## config.mk

```make
export PLATFORM = asap7
export DESIGN_NAME = snake_dir_ctrl
export DESIGN_NICKNAME = d
export VERILOG_FILES = /design/src/rtl/snake_pkg.sv /design/src/rtl/btn_debounce.sv /design/src/rtl/snake_dir_ctrl.sv
export SDC_FILE = /design/constraint.sdc
export NUM_CORES = 1
export LEC_CHECK = 0
export BUFFER_PORTS_ARGS = -buffer_cell BUFx2_ASAP7_75t_R
export CAP_MARGIN = 0
export CORE_ASPECT_RATIO = 0.75
export CORE_MARGIN = 0.5
export CORE_UTILIZATION = 55
export CORNER = TC
export DETAILED_ROUTE_END_ITERATION = 12
export PLACE_DENSITY_LB_ADDON = 0.1
export REMOVE_ABC_BUFFERS = 1
export SLEW_MARGIN = 20
export SYNTH_ARGS = -nofsm -noshare
export SYNTH_HDL_FRONTEND = slang
export SYNTH_HIERARCHICAL = 1
export SYNTH_MINIMUM_KEEP_SIZE = 0
export SYNTH_SLANG_ARGS = --single-unit
```

## constraint.sdc

```tcl
# times in ps, capacitances in fF
create_clock -name clock -period 390 [get_ports clock]
set_input_delay 78 -clock clock [delete_from_list [all_inputs] [get_ports clock]]
set_output_delay 78 -clock clock [all_outputs]
set_load 1 [all_outputs]
```

## src/rtl/snake_pkg.sv

```systemverilog
// Shared direction/stage encodings and helpers for the snake direction front end.
package snake_pkg;

    // Move codes as consumed by the regfile move input.
    typedef enum logic [2:0] {
        DIR_NONE  = 3'd0,
        DIR_UP    = 3'd1,
        DIR_RIGHT = 3'd2,
        DIR_DOWN  = 3'd3,
        DIR_LEFT  = 3'd4
    } dir_t;

    // Game stage as published by the processor.
    typedef enum logic [31:0] {
        STAGE_IDLE = 32'd0,
        STAGE_MENU = 32'd1,
        STAGE_PLAY = 32'd2
    } stage_t;

    // Direction that would reverse the snake onto itself.
    function automatic dir_t opposite(input dir_t d);
        case (d)
            DIR_UP:    opposite = DIR_DOWN;
            DIR_DOWN:  opposite = DIR_UP;
            DIR_RIGHT: opposite = DIR_LEFT;
            DIR_LEFT:  opposite = DIR_RIGHT;
            default:   opposite = DIR_NONE;
        endcase
    endfunction

endpackage

```

## src/rtl/btn_debounce.sv

```systemverilog
// One button: 2-FF synchroniser, stability counter, debounced level and press pulse.
module btn_debounce #(
    parameter int unsigned DEBOUNCE_CYCLES = 250000,
    parameter int unsigned CNT_W           = 18
) (
    input  logic clk_i,
    input  logic rst_ni,
    input  logic btn_ni,
    output logic pressed_o,
    output logic rise_o
);

    localparam logic [CNT_W-1:0] CNT_LAST = CNT_W'(DEBOUNCE_CYCLES - 1);

    logic [1:0]       sync_q;
    logic [CNT_W-1:0] cnt_q, cnt_d;
    logic             stable_q, stable_d;
    logic             rise_q;
    logic             level;

    assign level = ~sync_q[1];

    // Count consecutive cycles the synced level disagrees with the accepted level.
    always_comb begin
        cnt_d    = '0;
        stable_d = stable_q;
        if (level != stable_q) begin
            if (cnt_q == CNT_LAST) begin
                stable_d = level;
            end else begin
                cnt_d = cnt_q + CNT_W'(1);
            end
        end
    end

    // Synchroniser, debounce state and rise pulse registers.
    always_ff @(posedge clk_i or negedge rst_ni) begin
        if (!rst_ni) begin
            sync_q   <= '1;
            cnt_q    <= '0;
            stable_q <= 1'b0;
            rise_q   <= 1'b0;
        end else begin
            sync_q   <= {sync_q[0], btn_ni};
            cnt_q    <= cnt_d;
            stable_q <= stable_d;
            rise_q   <= stable_d & ~stable_q;
        end
    end

    assign pressed_o = stable_q;
    assign rise_o    = rise_q;

endmodule

```

## src/rtl/snake_dir_ctrl.sv

```systemverilog
// Per-player direction front end: debounced buttons -> direction requests ->
// move code committed on the game-step tick (no reversal within one step).
// Define DIR_QUEUE_EN to buffer up to two requests instead of one.
module snake_dir_ctrl
    import snake_pkg::*;
#(
    parameter int unsigned DEBOUNCE_CYCLES = 250000,
    parameter int unsigned CNT_W           = 18,
    parameter int unsigned RESET_DIR       = 2
) (
    input  logic        clock,
    input  logic        resetn,
    input  logic        up_n,
    input  logic        right_n,
    input  logic        down_n,
    input  logic        left_n,
    input  logic [31:0] stage,
    input  logic        step_tick,
    output logic [31:0] move,
    output logic        key_event,
    output logic [3:0]  btn_state
);

    localparam dir_t RESET_MOVE = dir_t'(RESET_DIR[2:0]);

    logic [3:0] raw_n;
    logic [3:0] rise;
    logic       req_vld;
    dir_t       req_dir;
    dir_t       move_q, move_d;

    assign raw_n = {left_n, down_n, right_n, up_n};

    for (genvar g = 0; g < 4; g++) begin : g_btn
        btn_debounce #(
            .DEBOUNCE_CYCLES (DEBOUNCE_CYCLES),
            .CNT_W           (CNT_W)
        ) u_btn (
            .clk_i     (clock),
            .rst_ni    (resetn),
            .btn_ni    (raw_n[g]),
            .pressed_o (btn_state[g]),
            .rise_o    (rise[g])
        );
    end

    assign key_event = |rise;

    // Pick one request when several presses land in the same cycle.
    always_comb begin
        req_vld = |rise;
        req_dir = DIR_NONE;
        if (rise[0])      req_dir = DIR_UP;
        else if (rise[1]) req_dir = DIR_RIGHT;
        else if (rise[2]) req_dir = DIR_DOWN;
        else if (rise[3]) req_dir = DIR_LEFT;
    end

`ifdef DIR_QUEUE_EN
    dir_t       fifo0_q, fifo0_d;
    dir_t       fifo1_q, fifo1_d;
    logic [1:0] fcnt_q, fcnt_d;

    // Pop-then-push so a tick and a press in the same cycle are both honoured.
    always_comb begin
        move_d  = move_q;
        fifo0_d = fifo0_q;
        fifo1_d = fifo1_q;
        fcnt_d  = fcnt_q;
        case (stage)
            STAGE_MENU: begin
                if (req_vld) move_d = req_dir;
                fcnt_d = '0;
            end
            STAGE_PLAY: begin
                if (step_tick && (fcnt_q != 2'd0)) begin
                    if (fifo0_q != opposite(move_q)) move_d = fifo0_q;
                    fifo0_d = fifo1_q;
                    fcnt_d  = fcnt_q - 2'd1;
                end
                if (req_vld) begin
                    case (fcnt_d)
                        2'd0: begin
                            fifo0_d = req_dir;
                            fcnt_d  = 2'd1;
                        end
                        2'd1: begin
                            fifo1_d = req_dir;
                            fcnt_d  = 2'd2;
                        end
                        default: fifo1_d = req_dir;
                    endcase
                end
            end
            default: fcnt_d = '0;
        endcase
    end

    // Committed move and request FIFO.
    always_ff @(posedge clock or negedge resetn) begin
        if (!resetn) begin
            move_q  <= RESET_MOVE;
            fifo0_q <= DIR_NONE;
            fifo1_q <= DIR_NONE;
            fcnt_q  <= '0;
        end else begin
            move_q  <= move_d;
            fifo0_q <= fifo0_d;
            fifo1_q <= fifo1_d;
            fcnt_q  <= fcnt_d;
        end
    end
`else
    dir_t pend_q, pend_d;
    logic pend_vld_q, pend_vld_d;

    // Commit the old pending on the tick; a same-cycle press becomes the new pending.
    always_comb begin
        move_d     = move_q;
        pend_d     = pend_q;
        pend_vld_d = pend_vld_q;
        case (stage)
            STAGE_MENU: begin
                if (req_vld) move_d = req_dir;
                pend_vld_d = 1'b0;
            end
            STAGE_PLAY: begin
                if (step_tick && pend_vld_q) begin
                    if (pend_q != opposite(move_q)) move_d = pend_q;
                    pend_vld_d = 1'b0;
                end
                if (req_vld) begin
                    pend_d     = req_dir;
                    pend_vld_d = 1'b1;
                end
            end
            default: pend_vld_d = 1'b0;
        endcase
    end

    // Committed move and single pending request.
    always_ff @(posedge clock or negedge resetn) begin
        if (!resetn) begin
            move_q     <= RESET_MOVE;
            pend_q     <= DIR_NONE;
            pend_vld_q <= 1'b0;
        end else begin
            move_q     <= move_d;
            pend_q     <= pend_d;
            pend_vld_q <= pend_vld_d;
        end
    end
`endif

    assign move = {29'd0, move_q};

endmodule

```

==> results.env, run 1 <==
POSTROUTEWIRELENGTH_UM=1160
WORST_EP_ARRIVAL_PS=375
PLACE_WORST_SETUP_SLACK_PS=33.8
DIE-WIDTH_UM=14.2
CLOCK-SKEW-FINAL_PS=5.36
AREA_AFTER_DPL_UM2=80.1
GRT_OVERFLOW_TOTAL=0
TRITONCTS.NUM_BUFFERS=9
NUM_ANTENNA_CELLS=0
CRIT_PATH_END_KIND='flip-flop'
CPMAXSTAGEDELAYCELL='DFFASRHQNx1'
CORE_UM2=128
ENDPOINT='g_btn[3].u_btn/cnt_q[12]$_DFF_PN0_'
WORST_PATH_DOMINANT_CELL_FAMILY='simple AND/OR/NAND/NOR gates'
POST_SYNTH_INST_COUNT=485
RELSLEWSLACK_PCT=56.1
CTS.SINKS=95
FIRST_PASS_ITERS=3
POST-ROUTE-PERIOD-UTIL_PCT=82.9
TIMING.FINAL.CRIT_PERIOD_PS=323
WORST_SLACK_PS=66.7
WORST_PIN_SLEW_PS=141
DRT_FIRST_ITER_VIOLATIONS=189
DESIGN_AREA_UM2=81.9
GRT_SETUP_UNREPAIRED='false'
MAX_STAGE_DELAY_PS=83
GRT_START_MAX_NET_PINS=42
CLKSLEWWORSTSETUPHOLDPATHS_PS=29
MAX-CLOCK-PATH-BUFFERS=2
PLACEMENT_ROWS=36
VIA_COUNT_OF_THE_FIRST_GLOBAL_ROUTING_PASS=4534
UTILIZATION_PCT=63.9
FLOW.AREA_GROWTH_FROM_SYNTHESIS_PCT=13.1
WORST-R2R-CELL-COUNT=4
TRITONCTS='built'
POWER.IR.VDD_WORST_uV=1760
CRIT_START='g_btn[3].u_btn/cnt_q[0]$_DFF_PN0_'
DRIVE_ABOVE_1_SHARE_PCT=24.4
YOSYS_REGISTER_BITS=95
DETAILROUTE.VIA_COUNT=4786
DRTANTENNAVIOLNETS=0
N_FILL_CELL=677
MAX-CAP-VIOLATIONS=0
LAYOUTNONFILLERINSTCOUNT=699
WORST-ENDPOINT-REQUIRED_PS=442
FIN_SETUP_TNS_PS=0
P_TOTAL_mW=0.384
POST_CTS.REPAIR.SETUP_BUFFERS=0
DIE_HEIGHT_UM=10.9
SETUP-VIOLATIONS-FINAL=0
TOTAL_LEAKAGE_POWER_nW=54.7
GRT_USE_TOTAL_PCT=9.31
REG2REG_FROM='g_btn[3].u_btn/cnt_q[0]$_DFF_PN0_'
PATH_DEPTH=4
GPL.FINAL_WEIGHTED_CONGESTION=0.568
CLOCK-ROOT-BUFFER='BUFx4'
SYNTH_SEQ_AREA_SHARE_PCT=49.8
GRT_PASS1_WL_UM=1920
SETUP.WORST_PATH.CLASS='flip-flop to flip-flop'
ROUTE.DETAILED.DRC=0
CTS-HOLD-FIX-BUFFERS=0
CLOCK_TREE.HTREE_LEVEL_COUNT=3
LAYOUT.AREA.SEQ_UM2=36.0
WORST_SETUP_PATH_START_KIND='flip-flop'
AREA_OF_THE_MULTI_INPUT_GATES_UM2=31.4
TERMINUS_OF_THE_CRITICAL_FLOP_TO_FLOP_PATH='g_btn[3].u_btn/cnt_q[12]$_DFF_PN0_'
FINALHOLDWORSTSLACK_PS=9.78
SYNTH.CELL_AREA_UM2=72.4
MAX_FREQ_MHz=3090
STATUS='finished clean'
SYNTHDISTINCTLIBCELLS=29
PORT_BUFFERS=46
REG2REG_SETUP_SLACK_PS=67
HOLD_PATH.CLASS='input port to flip-flop'
HPWL_UM=843
INITIAL_UTILIZATION_PCT=56.5
ROUTED_VIA_DENSITY=6.85
WORSTSKEWPAIRLATENCY_PS=66
CRITPATHBUFINV=0
CTS_RESIZED=0
NUM-NETS-FINAL=662
DIE-AREA_UM2=156
TIMING.CRITICAL_PATH.CELLS='OR5x1, OR4x1, XOR2x2, AND2x2'
DPL.CELL_COUNT=684
WORST-PATH-MAX-FANOUT=12
PIN_COUNT=76
POWER.DENSITY_CELL_AREA_nW_PER_UM2=4690
YS.WARNINGS.COUNT=36
PER_INSTANCE_AVERAGE_AREA_AFTER_SYNTHESIS_UM2=0.149
ROUTE.DETAILED.WL_PER_INST_UM=1.65
FINALMAXSLEWVIOLATIONS=0
TIMING.FINAL.HOLD_VIOLATIONS=0
==> cells in the mapped netlist (all sizes together) <==
master | instances | area (um^2)
AND2 | 18 | 1.63
AND3 | 45 | 3.98
AND4 | 3 | 0.335
AND5 | 2 | 0.233
BUF | 41 | 3.27
DFFASRHQN | 95 | 36.0
INV | 32 | 1.40
NAND2 | 47 | 4.11
NAND3 | 3 | 0.481
NOR2 | 8 | 0.700
OA21 | 16 | 1.63
OA211 | 12 | 1.40
OA33 | 1 | 0.146
OAI21 | 31 | 3.62
OR2 | 15 | 1.31
OR3 | 47 | 4.11
OR4 | 30 | 3.11
OR5 | 15 | 1.75
TIEHI | 5 | 0.219
TIELO | 1 | 0.0437
XNOR2 | 5 | 0.802
XOR2 | 13 | 2.08
==> placed cells by master, fill, tap and decap left out, drive strengths merged, types with 8 or more instances in the layout <==
master      n
DFFASRHQN  95
TIEHI      95
BUF        63
OR3        47
NAND2      47
AND3       45
INV        34
OAI21      31
OR4        30
TIELO      29
AND2       18
OA21       16
OR5        15
OR2        15
XOR2       13
OA211      12
NOR2        8
==> power by group <==
| group | leakage, nW | internal, mW | switching [mW] |
|---|---|---|---|
| logic | 38.4 | 0.0135 | 0.0220 |
| clock network | 2.15 | 0.0762 | 0.0926 |
| registers | 14.2 | 0.174 | 0.00569 |
| total | 54.7 | 0.264 | 0.120 |
==> logic make-up (layout without fill, tap and decap cells) <==
kind of cell              after synthesis  count (layout)  share of synthesized area [%]
DFF                                    95              95                           49.8
AOI/OAI and AO/OA                      60              60                           9.39
buffers and inverters                  73              97                           6.45
other                                   6             124                          0.363
xor gates and xnor gates               18              18                           3.99
and+or+nand+nor                       233             233                           30.1
==> cell type report <==
type / count / area share [%]
flip-flops and latches: 95 / 44.0
multi-input cells: 311 / 38.4
tie cells: 124 / 6.63
repair buffers: 50 / 4.61
well taps: 72 / 2.56
clock buffers: 13 / 1.92
inverters: 32 / 1.71
clock inverters: 2 / 0.178
==> routing by layer <==
layer	vias to the layer above	share of wire (%)	routed length, um	GRT usage (%)
M3	255	50	583	18.4
M6	0	0	0	0
M5	0	3.3	38	2.81
M1	1817	-	-	-
M7	-	0	0	0
M2	2655	37	432	22.4
M4	59	8.8	102	2.45
==> how the worst min path moves through the flow <==
| stage | startpoint | to | slack, ps | depth (start not counted) |
|---|---|---|---|---|
| floorplan | g_btn[0].u_btn/sync_q[0]$_DFF_PN1_ | g_btn[0].u_btn/sync_q[1]$_DFF_PN1_ | 47 | 1 |
| global placement | g_btn[0].u_btn/sync_q[0]$_DFF_PN1_ | g_btn[0].u_btn/sync_q[1]$_DFF_PN1_ | 47 | 1 |
| detailed placement | g_btn[0].u_btn/sync_q[0]$_DFF_PN1_ | g_btn[0].u_btn/sync_q[1]$_DFF_PN1_ | 48 | 1 |
| CTS | down_n | g_btn[2].u_btn/sync_q[0]$_DFF_PN1_ | 7 | 1 |
| global route | down_n | g_btn[2].u_btn/sync_q[0]$_DFF_PN1_ | 4 | 1 |
| finish | down_n | g_btn[2].u_btn/sync_q[0]$_DFF_PN1_ | 10 | 1 |
==> registers in the layout, indices dropped and copies added (netlist names) <==
name                   flops
g_btn.u_btn/cnt_q         72
g_btn.u_btn/sync_q         8
g_btn.u_btn/pressed_o      4
g_btn.u_btn/rise_o         4
move_q                     3
pend_q                     3
pend_vld_q                 1
No activity file was read; power rests on OpenSTA's default activity.
==> run 2, diff against run 1 <==
CORE_UTILIZATION = 53   (was 55)
clock period = 287 ps   (was 390 ps; I/O delays follow)
==> run 2 against run 1 <==
  * Setup slack worse by 62 ps
  * Global-route usage up 0.48 points
  * Largest power group unchanged
  * Fmax up 14%
  * Register-to-register slack worse by 62 ps
  * Via count up 6.3%
==> results.env, run 2 (synthesis gave the netlist of run 1 again) <==
STATUS='finished clean'
FINALHOLDWORSTSLACK_PS=17.4
TIMING.CRITICAL_PATH.CELLS='OR5x1, OR4x1, BUFx4f, XOR2x2, AND2x2'
FLOW.AREA_GROWTH_FROM_SYNTHESIS_PCT=20.9
LAYOUT_TOP_REGISTERS='g_btn.u_btn/cnt_q: 72 flops, g_btn.u_btn/sync_q: 8 flops'
GPL.FINAL_WEIGHTED_CONGESTION=0.570
N_FILL_CELL=741
DRT-M2-WL_UM=478
UTILIZATION_PCT=65.1
NUM-NETS-FINAL=722
TOP_REGISTER='g_btn.u_btn/cnt_q'
CLKSLEWWORSTSETUPHOLDPATHS_PS=29
DRIVE_ABOVE_1_SHARE_PCT=31.3
MAX_STAGE_DELAY_PS=69
MAX-CLOCK-PATH-BUFFERS=2
SETUP-VIOLATIONS-FINAL=0
POST-ROUTE-PERIOD-UTIL_PCT=98.4
MAXUSEDROUTINGLAYER='M5'
MAX-CAP-VIOLATIONS=0
DETAILROUTE.VIA_COUNT=5086
CORE_UM2=134
WORST_SETUP_PATH_START_KIND='flip-flop'
TIMING.FINAL.CRIT_PERIOD_PS=283
GRT_START_MAX_NET_PINS=33
POWER.DENSITY_CELL_AREA_nW_PER_UM2=5990
CPMAXSTAGEDELAYCELL='OR5x1'
WORST-PATH-MAX-FANOUT=12
GRT_USE_TOTAL_PCT=9.79
TRITONCTS='built'
WORST_EP_ARRIVAL_PS=336
PORT_BUFFERS=46
CLOCK-ROOT-BUFFER='BUFx4'
RELSLEWSLACK_PCT=78.1
M3_LENGTH_UM=606
ROUTE.DETAILED.DRC=0
DRTANTENNAVIOLNETS=0
CRITPATHBUFINV=1
HOLD_PATH.CLASS='input port to flip-flop'
WORST_PIN_SLEW_PS=70.1
POSTROUTEWIRELENGTH_UM=1230
VIA_COUNT_OF_THE_FIRST_GLOBAL_ROUTING_PASS=4822
M4ROUTEDLENGTH_UM=100
TRITONCTS.NUM_BUFFERS=9
SETUP.WORST_PATH.CLASS='flip-flop to flip-flop'
GRT_OVERFLOW_TOTAL=0
DIE-WIDTH_UM=14.5
AREA_OF_THE_MULTI_INPUT_GATES_UM2=31.4
ROUTE.DETAILED.WL_PER_INST_UM=1.61
NUM_ANTENNA_CELLS=0
MAX_FREQ_MHz=3540
FINALMAXSLEWVIOLATIONS=0
WORSTSKEWPAIRLATENCY_PS=67
CTS.SINKS=95
ROUTED_VIA_DENSITY=6.67
TIMING.FINAL.HOLD_VIOLATIONS=0
TOTAL_LEAKAGE_POWER_nW=65.7
WORST-ENDPOINT-REQUIRED_PS=340
PLACEMENT_ROWS=37
GRT_PASS1_WL_UM=2070
FIRST_PASS_ITERS=3
CLOCK_TREE.HTREE_LEVEL_COUNT=3
CRIT_PATH_END_KIND='flip-flop'
LARGEST_REG_FLOPS=72
LAYOUT.AREA.SEQ_UM2=36.0
WORST_PATH_DOMINANT_CELL_FAMILY='simple AND/OR/NAND/NOR gates'
CLOCK-SKEW-FINAL_PS=5.92
INITIAL_UTILIZATION_PCT=53.9
PIN_COUNT=76
DIE_HEIGHT_UM=11.1
DRT_FIRST_ITER_VIOLATIONS=112
POWER.IR.VDD_WORST_uV=2140
GRT_SETUP_UNREPAIRED='true'
MOSTFREQUENTLAYOUTCELLS='DFFASRHQNx1 (95), TIEHIx1 (95), BUFx2 (56)'
HPWL_UM=911
DIE-AREA_UM2=161
[run 2: changes by cell type in the layout (fill, tap and decap cells not counted), sizes merged]
cell,previous run,this run
BUF,63,121
CKINVDC,0,1
INV,34,36
[run 2: path summary, 6_finish.rpt]
check | start | to | slack (ps) | cells after the start
worst max register to register | g_btn[3].u_btn/cnt_q[7]$_DFF_PN0_ | g_btn[3].u_btn/cnt_q[12]$_DFF_PN0_ | 4 | 5
min in group asynchronous | resetn | g_btn[2].u_btn/cnt_q[14]$_DFF_PN0_ | 20 | 3
worst min-delay path | step_tick | pend_vld_q$_DFFE_PN0P_ | 17 | 3
worst max-delay path | g_btn[3].u_btn/cnt_q[7]$_DFF_PN0_ | g_btn[3].u_btn/cnt_q[12]$_DFF_PN0_ | 4 | 5
max in group asynchronous | resetn | move_q[1]$_DFFE_PN1P_ | 174 | 4
worst min register to register | g_btn[0].u_btn/sync_q[0]$_DFF_PN1_ | g_btn[0].u_btn/sync_q[1]$_DFF_PN1_ | 42 | 1
[run 2: timing repair]
action | in CTS | in global routing
gates resized for setup | 0 | 4
hold buffers | 5 | 5
pin swaps | 0 | 5
setup buffers | 1 | 2
endpoints found under the setup margin | 2 | 9
hold endpoints to repair | 20 | 6
[run 2: final cells by class]
cell class                 count  area share, %
sequential                    95           41.2
multi-input combinational    311           35.9
timing repair buffer         110           10.5
tie                          124           6.20
tap                           74           2.47
inverter                      32           1.62
clock buffer                  11           1.37
clock inverter                 5          0.783
[run 2: power by group]
group          leakage (nW)  internal, mW  switching, mW  total, mW
sequential             14.2         0.237        0.00345      0.240
combinational          49.5        0.0251         0.0358     0.0610
clock                  2.03        0.0848          0.138      0.223
total                  65.7         0.346          0.177      0.524
[run 2: per-layer routing]
layer	up-vias	track usage, %
M7	-	0
M4	65	3.07
M2	2803	22.9
M3	280	19.3
M5	0	3.01
M1	1938	-
M6	0	0
[run 2: worst min-delay path, stage by stage]
cell and delay, ps:
BUFx2 14, OA21x2 20, NOR2x1 9
[run 2: stage by stage]
step / total power [mW] / worst slack, ps / std cells / TNS (ps) / instance area [um^2]
after detailed placement: 0.306 / -43.9 / 733 / -204 / 84.5
after CTS: 0.528 / 1.62 / 755 / 0 / 86.8
after floorplan: 0.279 / -55.2 / 562 / -268 / 74.3
after global routing: 0.545 / -2.46 / 762 / -3.29 / 87.5
final: 0.524 / 4.45 / 762 / 0 / 87.5
after global placement: 0.305 / -41.7 / 733 / -188 / 84.5
==> run 3, diff against run 2 <==
CORE_MARGIN = not set   (was 0.5)
TNS_END_PERCENT = 50   (was not set)
==> run 3 against run 2 <==
  * Power up 0.85%
  * Non-clock buffer count grew 5
  * Via count about the same
  * Register-to-register slack about the same
  * Hold slack got worse by 11 ps
  * Setup slack better by 0.63 ps
  * Sequential power barely moved
  * Utilization is 0.15 points higher
  * Design area rose by 0.23%
  * Clock power about the same
  * Sequential share of layout area is 0.096 points lower
  * First-iteration DRC count shrank 2.7%
==> results.env, run 3 (synthesis gave the netlist of run 1 again) <==
CLOCK-ROOT-BUFFER='BUFx4'
GPL.FINAL_WEIGHTED_CONGESTION=0.558
DRIVE_ABOVE_1_SHARE_PCT=31.7
TOTAL_LEAKAGE_POWER_nW=66.7
FINALHOLDWORSTSLACK_PS=6.70
WORST-PATH-MAX-FANOUT=6
TERMINUS_OF_THE_CRITICAL_FLOP_TO_FLOP_PATH='move_q[2]$_DFFE_PN0P_'
TIMING.FINAL.HOLD_VIOLATIONS=0
INITIAL_UTILIZATION_PCT=53.9
GR-USAGE-M4_PCT=2.84
POWER.DENSITY_CELL_AREA_nW_PER_UM2=6020
PORT_BUFFERS=46
FINALMAXSLEWVIOLATIONS=0
CLKSLEWWORSTSETUPHOLDPATHS_PS=27
RELSLEWSLACK_PCT=65.0
SETUP.WORST_PATH.CLASS='flip-flop to flip-flop'
FIRST_PASS_ITERS=4
PIN_COUNT=76
WORST_SETUP_PATH_START_KIND='flip-flop'
TIMING.FINAL.CRIT_PERIOD_PS=282
MOSTFREQUENTLAYOUTCELLS='DFFASRHQNx1 (95), TIEHIx1 (95), BUFx3 (59)'
REG2REG_FROM='pend_q[1]$_DFFE_PN0P_'
MAX_STAGE_DELAY_PS=76
NUM-NETS-FINAL=727
DESIGN_AREA_UM2=87.7
GRT_OVERFLOW_TOTAL=0
TRITONCTS.NUM_BUFFERS=9
DIE-WIDTH_UM=15.5
FLOW.AREA_GROWTH_FROM_SYNTHESIS_PCT=21.1
MAX-CAP-VIOLATIONS=0
VIA_COUNT_OF_THE_FIRST_GLOBAL_ROUTING_PASS=4854
HOLD_PATH.CLASS='input port to flip-flop'
DETAILROUTE.VIA_COUNT=5088
USE_M3_PCT=16.8
WORST_PATH_DOMINANT_CELL_FAMILY='simple AND/OR/NAND/NOR gates'
FIN_SETUP_TNS_PS=0
GRT_PASS1_WL_UM=2180
LARGEST_REG_FLOPS=72
CORE_UM2=134
ROUTED_VIA_DENSITY=6.63
CRIT_PATH_END_KIND='flip-flop'
GRT_START_MAX_NET_PINS=28
TRITONCTS='built'
DRTANTENNAVIOLNETS=0
GRT_USE_TOTAL_PCT=8.76
DRT_FIRST_ITER_VIOLATIONS=109
CPMAXSTAGEDELAYCELL='DFFASRHQNx1'
WORST-ENDPOINT-REQUIRED_PS=353
WORST_PIN_SLEW_PS=112
CLOCK_TREE.HTREE_LEVEL_COUNT=3
GRT_MOST_USED_LAYER='M2'
PATH_DEPTH=6
STATUS='finished clean'
CRIT_START='pend_q[1]$_DFFE_PN0P_'
HPWL_UM=975
TOP_REGISTER='g_btn.u_btn/cnt_q'
REG2REG_SETUP_SLACK_PS=5
NUM_ANTENNA_CELLS=0
CLOCK-SKEW-FINAL_PS=5.69
POSTROUTEWIRELENGTH_UM=1290
ENDPOINT='move_q[2]$_DFFE_PN0P_'
ROUTE.DETAILED.WL_PER_INST_UM=1.68
POST-ROUTE-PERIOD-UTIL_PCT=98.2
FRACTION_OF_M2_TRACKS_USED_BY_GLOBAL_ROUTING_PCT=20.3
WORST-R2R-CELL-COUNT=6
WORSTSKEWPAIRLATENCY_PS=67
AREA_AFTER_DPL_UM2=85.2
ROUTE.DETAILED.DRC=0
LAYOUT_TOP_REGISTERS='g_btn.u_btn/cnt_q: 72 flops, g_btn.u_btn/sync_q: 8 flops'
DIE_HEIGHT_UM=12.1
MAX-CLOCK-PATH-BUFFERS=2
CRITPATHBUFINV=0
POWER.IR.VDD_WORST_uV=2470
DIE-AREA_UM2=188
GRT_SETUP_UNREPAIRED='true'
TIMING.CRITICAL_PATH.CELLS='XOR2x2, AND5x1, OR4x2, OA33x2, OR3x1, AND2x4'
CTS.SINKS=95
SETUP-VIOLATIONS-FINAL=0
PLACEMENT_ROWS=37
MAX_FREQ_MHz=3550
P_TOTAL_mW=0.528
WORST_EP_ARRIVAL_PS=348
-- run 3: timing repair --
item / 4_1_cts / 5_1_grt
setup buffers: 1 / 2
endpoints found under the setup margin: 1 / 9
pin swaps: 0 / 2
endpoints found under the hold margin: 7 / 2
resized for setup: 0 / 1
hold buffers: 5 / 2
-- run 3: where the power goes --
part	total [mW]	switching, mW	leakage (nW)	internal, mW
logic	0.0615	0.0363	50.5	0.0252
clock network	0.226	0.128	2.05	0.0987
registers	0.240	0.00357	14.2	0.237
-- run 3: area by class of cell --
class                   instances  area (um^2)
clock buffers                  14         1.55
clock inverters                 2        0.146
fillers                       712         46.7
inverters                      32         1.40
multi-input cells             311         31.4
flip-flops and latches         95         36.0
well taps                      74         2.16
tie cells                     124         5.42
repair buffers                115         9.54
-- run 3: stage by stage --
| stage | utilization (%) | worst slack, ps | instances |
|---|---|---|---|
| 3_3_place_gp | 63.4 | -41.9 | 741 |
| 4_1_cts | 65.0 | 0.423 | 763 |
| 3_5_place_dp | 63.4 | -42.5 | 741 |
| 6_report | 65.3 | 5.08 | 767 |
| 5_1_grt | 65.3 | -0.320 | 767 |
| 2_1_floorplan | - | -55.2 | 562 |
-- run 3: worst min path at each step --
| stage | end | slack, ps | startpoint | cells after the start |
|---|---|---|---|---|
| finish | g_btn[2].u_btn/sync_q[0]$_DFF_PN1_ | 7 | down_n | 2 |
| floorplan | g_btn[0].u_btn/sync_q[0]$_DFF_PN1_ | 31 | resetn | 0 |
| detailed placement | g_btn[2].u_btn/sync_q[1]$_DFF_PN1_ | 48 | g_btn[2].u_btn/sync_q[0]$_DFF_PN1_ | 1 |
| global placement | g_btn[2].u_btn/sync_q[1]$_DFF_PN1_ | 47 | g_btn[2].u_btn/sync_q[0]$_DFF_PN1_ | 1 |
| CTS | g_btn[3].u_btn/sync_q[0]$_DFF_PN1_ | 2 | left_n | 2 |
| global route | g_btn[2].u_btn/sync_q[0]$_DFF_PN1_ | 0.3 | down_n | 2 |
-- run 3: per-layer routing --
layer | vias up | wire length [um]
M2 | 2797 | 495
M6 | 0 | 0
M1 | 1948 | -
M4 | 57 | 113
M7 | - | 0
M3 | 286 | 619
M5 | 0 | 58
